===== src/rtl/riscv_mem_pkg.sv =====
// Shared types for the data memory responder.
// Word width, FSM states and fault causes.
package riscv_mem_pkg;

  localparam int WORD_W = 32;
  localparam int STRB_W = WORD_W / 8;
  localparam int CNT_W  = 4;

  typedef enum logic [1:0] {
    IDLE,
    WAIT,
    RESP
  } state_t;

  typedef enum logic [1:0] {
    ERR_NONE,
    ERR_MISALIGN,
    ERR_RANGE
  } err_t;

  function automatic err_t err_cause(
    input logic [WORD_W-1:0] addr,
    input int unsigned       depth
  );
    err_t c;
    c = ERR_NONE;
    if (addr[1:0] != 2'b00)
      c = ERR_MISALIGN;
    else if (32'(addr[WORD_W-1:2]) >= depth)
      c = ERR_RANGE;
    return c;
  endfunction

endpackage


===== src/rtl/mem_array.sv =====
// Word storage: one byte-enabled synchronous write port,
// one combinational read port, contents survive reset.
module mem_array
  import riscv_mem_pkg::*;
#(
  parameter int DEPTH = 64,
  parameter int AW    = 6
) (
  input  logic              clock,
  input  logic              we,
  input  logic [AW-1:0]     waddr,
  input  logic [WORD_W-1:0] wdata,
  input  logic [STRB_W-1:0] wstrb,
  input  logic [AW-1:0]     raddr,
  output logic [WORD_W-1:0] rdata
);

  logic [WORD_W-1:0] mem [DEPTH];

  always_ff @(posedge clock) begin
    if (we) begin
      for (int i = 0; i < STRB_W; i++) begin
        if (wstrb[i])
          mem[waddr][8*i +: 8] <= wdata[8*i +: 8];
      end
    end
  end

  assign rdata = mem[raddr];

endmodule


===== src/rtl/data_mem_responder.sv =====
// Fixed-latency data memory responder: one request in flight,
// fault check on alignment and range, held response.
module data_mem_responder
  import riscv_mem_pkg::*;
#(
  parameter int DEPTH   = 64,
  parameter int LATENCY = 2
) (
  input  logic              clock,
  input  logic              reset,
  input  logic              req_valid,
  output logic              req_ready,
  input  logic              req_we,
  input  logic [WORD_W-1:0] req_addr,
  input  logic [WORD_W-1:0] req_wdata,
  input  logic [STRB_W-1:0] req_wstrb,
  output logic              rsp_valid,
  input  logic              rsp_ready,
  output logic [WORD_W-1:0] rsp_rdata,
  output logic              rsp_err
);

  localparam int AW = (DEPTH > 1) ? $clog2(DEPTH) : 1;
  localparam logic [CNT_W-1:0] CNT_INIT = CNT_W'(LATENCY - 1);

  state_t            state, state_nx;
  logic [CNT_W-1:0]  cnt, cnt_nx;
  logic              accept;
  logic              commit;

  logic              cap_we;
  logic [WORD_W-1:0] cap_addr;
  logic [WORD_W-1:0] cap_wdata;
  logic [STRB_W-1:0] cap_wstrb;

  logic              op_we;
  logic [WORD_W-1:0] op_addr;
  logic [WORD_W-1:0] op_wdata;
  logic [STRB_W-1:0] op_wstrb;
  logic              op_err;
  logic [AW-1:0]     op_idx;
  logic [WORD_W-1:0] mem_rdata;

  assign req_ready = reset && (state == IDLE);
  assign rsp_valid = (state == RESP);
  assign accept    = req_valid && req_ready;

  // With LATENCY = 1 the commit edge is the accept edge,
  // so operands come straight from the request port.
  always_comb begin
    op_we    = cap_we;
    op_addr  = cap_addr;
    op_wdata = cap_wdata;
    op_wstrb = cap_wstrb;
    if (state == IDLE) begin
      op_we    = req_we;
      op_addr  = req_addr;
      op_wdata = req_wdata;
      op_wstrb = req_wstrb;
    end
  end

  assign op_err = (err_cause(op_addr, DEPTH) != ERR_NONE);
  assign op_idx = op_addr[AW+1:2];

  always_comb begin
    state_nx = state;
    cnt_nx   = cnt;
    commit   = 1'b0;
    unique case (state)
      IDLE: begin
        if (accept) begin
          cnt_nx = CNT_INIT;
          if (LATENCY == 1) begin
            state_nx = RESP;
            commit   = 1'b1;
          end else begin
            state_nx = WAIT;
          end
        end
      end
      WAIT: begin
        if (cnt == '0) begin
          state_nx = RESP;
          commit   = 1'b1;
        end else begin
          cnt_nx = cnt - 1'b1;
        end
      end
      RESP: begin
        if (rsp_ready)
          state_nx = IDLE;
      end
      default: state_nx = IDLE;
    endcase
  end

  always_ff @(posedge clock or negedge reset) begin
    if (!reset) begin
      state <= IDLE;
      cnt   <= '0;
    end else begin
      state <= state_nx;
      cnt   <= cnt_nx;
    end
  end

  always_ff @(posedge clock or negedge reset) begin
    if (!reset) begin
      cap_we    <= 1'b0;
      cap_addr  <= '0;
      cap_wdata <= '0;
      cap_wstrb <= '0;
      rsp_rdata <= '0;
      rsp_err   <= 1'b0;
    end else begin
      if (accept) begin
        cap_we    <= req_we;
        cap_addr  <= req_addr;
        cap_wdata <= req_wdata;
        cap_wstrb <= req_wstrb;
      end
      if (commit) begin
        rsp_err   <= op_err;
        rsp_rdata <= (op_err || op_we) ? '0 : mem_rdata;
      end
    end
  end

  mem_array #(
    .DEPTH (DEPTH),
    .AW    (AW)
  ) u_mem (
    .clock (clock),
    .we    (commit && op_we && !op_err),
    .waddr (op_idx),
    .wdata (op_wdata),
    .wstrb (op_wstrb),
    .raddr (op_idx),
    .rdata (mem_rdata)
  );

endmodule


===== config.mk =====
export PLATFORM = asap7
export DESIGN_NAME = data_mem_responder
export DESIGN_NICKNAME = d
export VERILOG_FILES = /design/src/rtl/riscv_mem_pkg.sv /design/src/rtl/mem_array.sv /design/src/rtl/data_mem_responder.sv
export SDC_FILE = /design/constraint.sdc
export NUM_CORES = 2
export LEC_CHECK = 0
export ABC_AREA = 1
export BUFFER_PORTS_ARGS = -buffer_cell BUFx2_ASAP7_75t_R
export CORE_MARGIN = 0.75
export CORE_UTILIZATION = 35
export CORNER = BC
export CTS_CLUSTER_SIZE = 14
export DETAILED_ROUTE_END_ITERATION = 8
export HOLD_SLACK_MARGIN = 12.0
export PLACE_DENSITY = 0.5
export SLEW_MARGIN = 40
export SYNTH_ARGS = -nofsm -noshare
export SYNTH_HDL_FRONTEND = slang
export SYNTH_SLANG_ARGS = --single-unit

===== constraint.sdc =====
# times in ps, capacitances in fF
create_clock -name clock -period 350 [get_ports clock]
set_input_delay 52.5 -clock clock [delete_from_list [all_inputs] [get_ports clock]]
set_output_delay 52.5 -clock clock [all_outputs]
set_load 3 [all_outputs]

==> summary.md <==
| Metric | Value |
|---|---|
| Finished Layout Cells | `around 19000` |
| Skew final | `approximately 13 ps` |
| Compound-cell area share of the yosys netlist | `32.7%` |
| Die X | `79.6 microns` |
| NumNets Final | `18200` |
| Largest net degree at the start of global routing | `61` |
| Global Route Usage Sum | `13.3%` |
| Ys flop type | `DFFHQNx1` |
| Synth Warn # | `1` |
| Routed via count | `161000` |
| Register bit total from synthesis | `between 2000 and 2500` |
| GRT Residual Overflow | `0` |
| Max cap viols | `0` |
| First-pass GRT wire length | `99200 microns` |
| DR WL/cell | `between 3 and 4 microns` |
| Worst Path Required | `~440 ps` |
| Num rows | `between 200 and 300` |
| Longest Clk Path Bufs | `4` |
| Mapped Cells | `16800` |
| Sink Count | `approximately 2200` |
| Root Driver | `BUFx16f` |
| # diodes | `0` |
| Core area | `between 6000 and 7000 sq um` |
| CP Capture Type | `flip-flop` |
| IO Count | `108` |
| Area occupied by multi-input gates | `approximately 1300 sq um` |
| Worst Hold Class | `flip-flop to flip-flop` |
| CTS clk-pin slew, worst paths | `approximately 11 ps` |
| Pins over their slew limit | `0` |
| Unrepaired setup endpoints after global routing | `yes` |
| Synth async-reset ratio | `5.01%` |
| Violated checks | `setup timing` |
| Fraction of synthesized cell area in xor and xnor cells | `0%` |
| Seq/Total Area, Yosys | `between 20% and 30%` |
| Mapped Area | `~2100 sq um` |
| Commonest cells after routing, fill and taps aside | `OAI21x1, NAND2x1, INVx1` |
| DRC | `0` |
| Pre-antenna DRT Iters | `6` |
| Effective utilization at floorplan | `approximately a third` |
| Outcome | `complete, but fails checks` |
| Hold_sp | `cnt[3]` |
| Post-DP HPWL | `~53000 microns` |
| Final setup margin | `-20.6 ps` |
| Drt via density | `between 8 and 9` |
| Die area | `between 6000 and 7000 sq um` |
| Worst setup startpoint | `state[1]` |
| Sequential cell area | `about 640 sq um` |
| Htree depth | `4` |
| Clock Latency Late Sink | `111 ps` |
| Final hold vios | `0` |
| Yosys cell types | `31` |
| Core Util, Final | `approximately 40%` |
| Drt first-iter violations | `2024` |
| Die Y | `between 70 and 80 microns` |
| Vias in the first global route | `approximately 140k` |
| Largest family of logic cells by synthesized area | `compound AO/OA/AOI/OAI gates` |
| Syn avg cell area | `about 0.13 sq um` |
| Placer congestion estimate | `approximately 0.6` |
| Antenna-violating nets left | `0` |
| Tmin final | `about 370 ps` |
| Critical path type | `flip-flop to flip-flop` |
| Power Dens Cells | `18200 nW/um^2` |
| Most common cell after layout, fill and taps aside | `OAI21x1` |
| Setup violators final | `about 460` |
| CP Data Arrival Time | `around 460 ps` |
| Setup WS pre-CTS | `-32.3 ps` |
| Filler cells | `around 30000` |
| Max IR drop VDD | `9.92 mV` |
| Total negative slack | `-2243 ps` |
| Worst slew pin tran | `~210 ps` |
| CTS tree | `done` |
| Inst Count DP | `18200` |
| Final WL | `just over 70000 microns` |
| CP Launch Type | `flip-flop` |
| Fmax achieved | `between 2 and 3 GHz` |
| Leakage | `1690 nW` |
| FF-to-FF Start | `state[1]` |
| Relative slew margins | `about a third` |
| P&R area growth vs syn | `13.9%` |
| Crit Path Max Fanout | `26` |
| Adder-cell share of the synthesized area | `0%` |
| Port buffer count | `around 110` |
| Period utilization | `106%` |
| Simple-gate share of the synthesized area | `between 20% and 30%` |
| Share of layout cells above drive strength 1 | `between 15 and 20%` |
| TritonCTS buffer count | `approximately 180` |
path summary, 6_finish.rpt:
kind,endpoint,cells after the start,slack [ps]
max,rsp_rdata[14],14,-21
min,cnt[3],1,41
max reg2reg,rsp_rdata[14],14,-21
min reg2reg,cnt[3],1,41
max in group asynchronous,rsp_rdata[25],8,225
min in group asynchronous,cap_addr[6],6,43
synth_stat cells (59+ instances only):
| cell | count | area (sq um) |
|---|---|---|
| NOR2x1 | 198 | 17.3 |
| AO21x1 | 109 | 9.54 |
| OAI21x1 | 4612 | 538 |
| AOI21x1 | 1290 | 150 |
| BUFx6f | 59 | 8.60 |
| DFFHQNx1 | 2048 | 597 |
| BUFx3 | 274 | 24.0 |
| INVx1 | 2136 | 93.4 |
| BUFx2 | 1316 | 95.9 |
| DFFASRHQNx1 | 108 | 40.9 |
| NAND2x1 | 2212 | 194 |
| NAND3x1 | 2054 | 329 |
| AND3x1 | 78 | 6.82 |
registers in the layout, indices dropped and copies added, names as in the netlist:
name       count
rsp_rdata     32
u_mem.mem   2048
cap_we         1
cnt            4
state          2
cap_wstrb      4
cap_wdata     32
rsp_err        1
cap_addr      32
where the power goes:
part | total (mW) | internal, mW | switching (mW)
Clock | 10.7 | 6.81 | 3.91
Sequential | 9.72 | 9.59 | 0.128
Combinational | 23.9 | 6.35 | 17.6
Total | 44.4 | 22.7 | 21.6
stage by stage:
| stage | instance area [sq um] | hold WS (ps) | total power, mW |
|---|---|---|---|
| after floorplan | 2140 | 35.6 | 24.8 |
| after global placement | 2270 | 38.5 | 32.7 |
| after detailed placement | 2270 | 39.0 | 32.7 |
| after CTS | 2400 | 12.1 | 43.7 |
| after global routing | 2430 | 34.9 | 45.2 |
| final | 2430 | 40.8 | 44.4 |
critical path, stage by stage (launching register included):
cell and delay, ps:
DFFASRHQNx1 52, BUFx3 21, BUFx6f 14, AOI21x1 17, BUFx10 23, BUFx12f 17, BUFx24 27, OAI21x1 14
AOI21x1 15, OAI21x1 11, AOI21x1 25, NOR2x1 24, NAND2x2 16, OAI21x1 9, NAND2x1 11
kinds of logic after synthesis:
family / Yosys count
compound gates: 6014
simple gates: 4629
buf+inv: 3973
other cells: 1
flops: 2156
what timing repair did:
item,in CTS,in global routing
gates cloned,2,28
hold buffers,526,0
gates resized for setup,60,348
pin swaps,21,155
endpoints found under the hold margin,321,0
setup buffers,21,138
endpoints found under the setup margin,172,1067
per-layer routing:
layer | wire (microns) | vias up | global-route usage, %
M4 | 5970 | 816 | 2.88
M2 | 28800 | 95300 | 31.7
M6 | 15 | 2 | 0.00487
M3 | 36300 | 8133 | 27.8
M1 | - | 57100 | -
M5 | 1540 | 8 | 1.78
M7 | 1 | - | 0.00259
final cells by class:
class                      instances  share of cell area, %
clock buffer                     206                   3.25
clock inverter                     8                 0.0761
inverter                        2215                   4.07
multi-input combinational      10600                   52.0
sequential                      2156                   26.2
tap                             1014                   1.22
tie                              108                  0.194
timing repair buffer            2798                   13.0
Note: power is estimated with default switching activity, not from simulation.
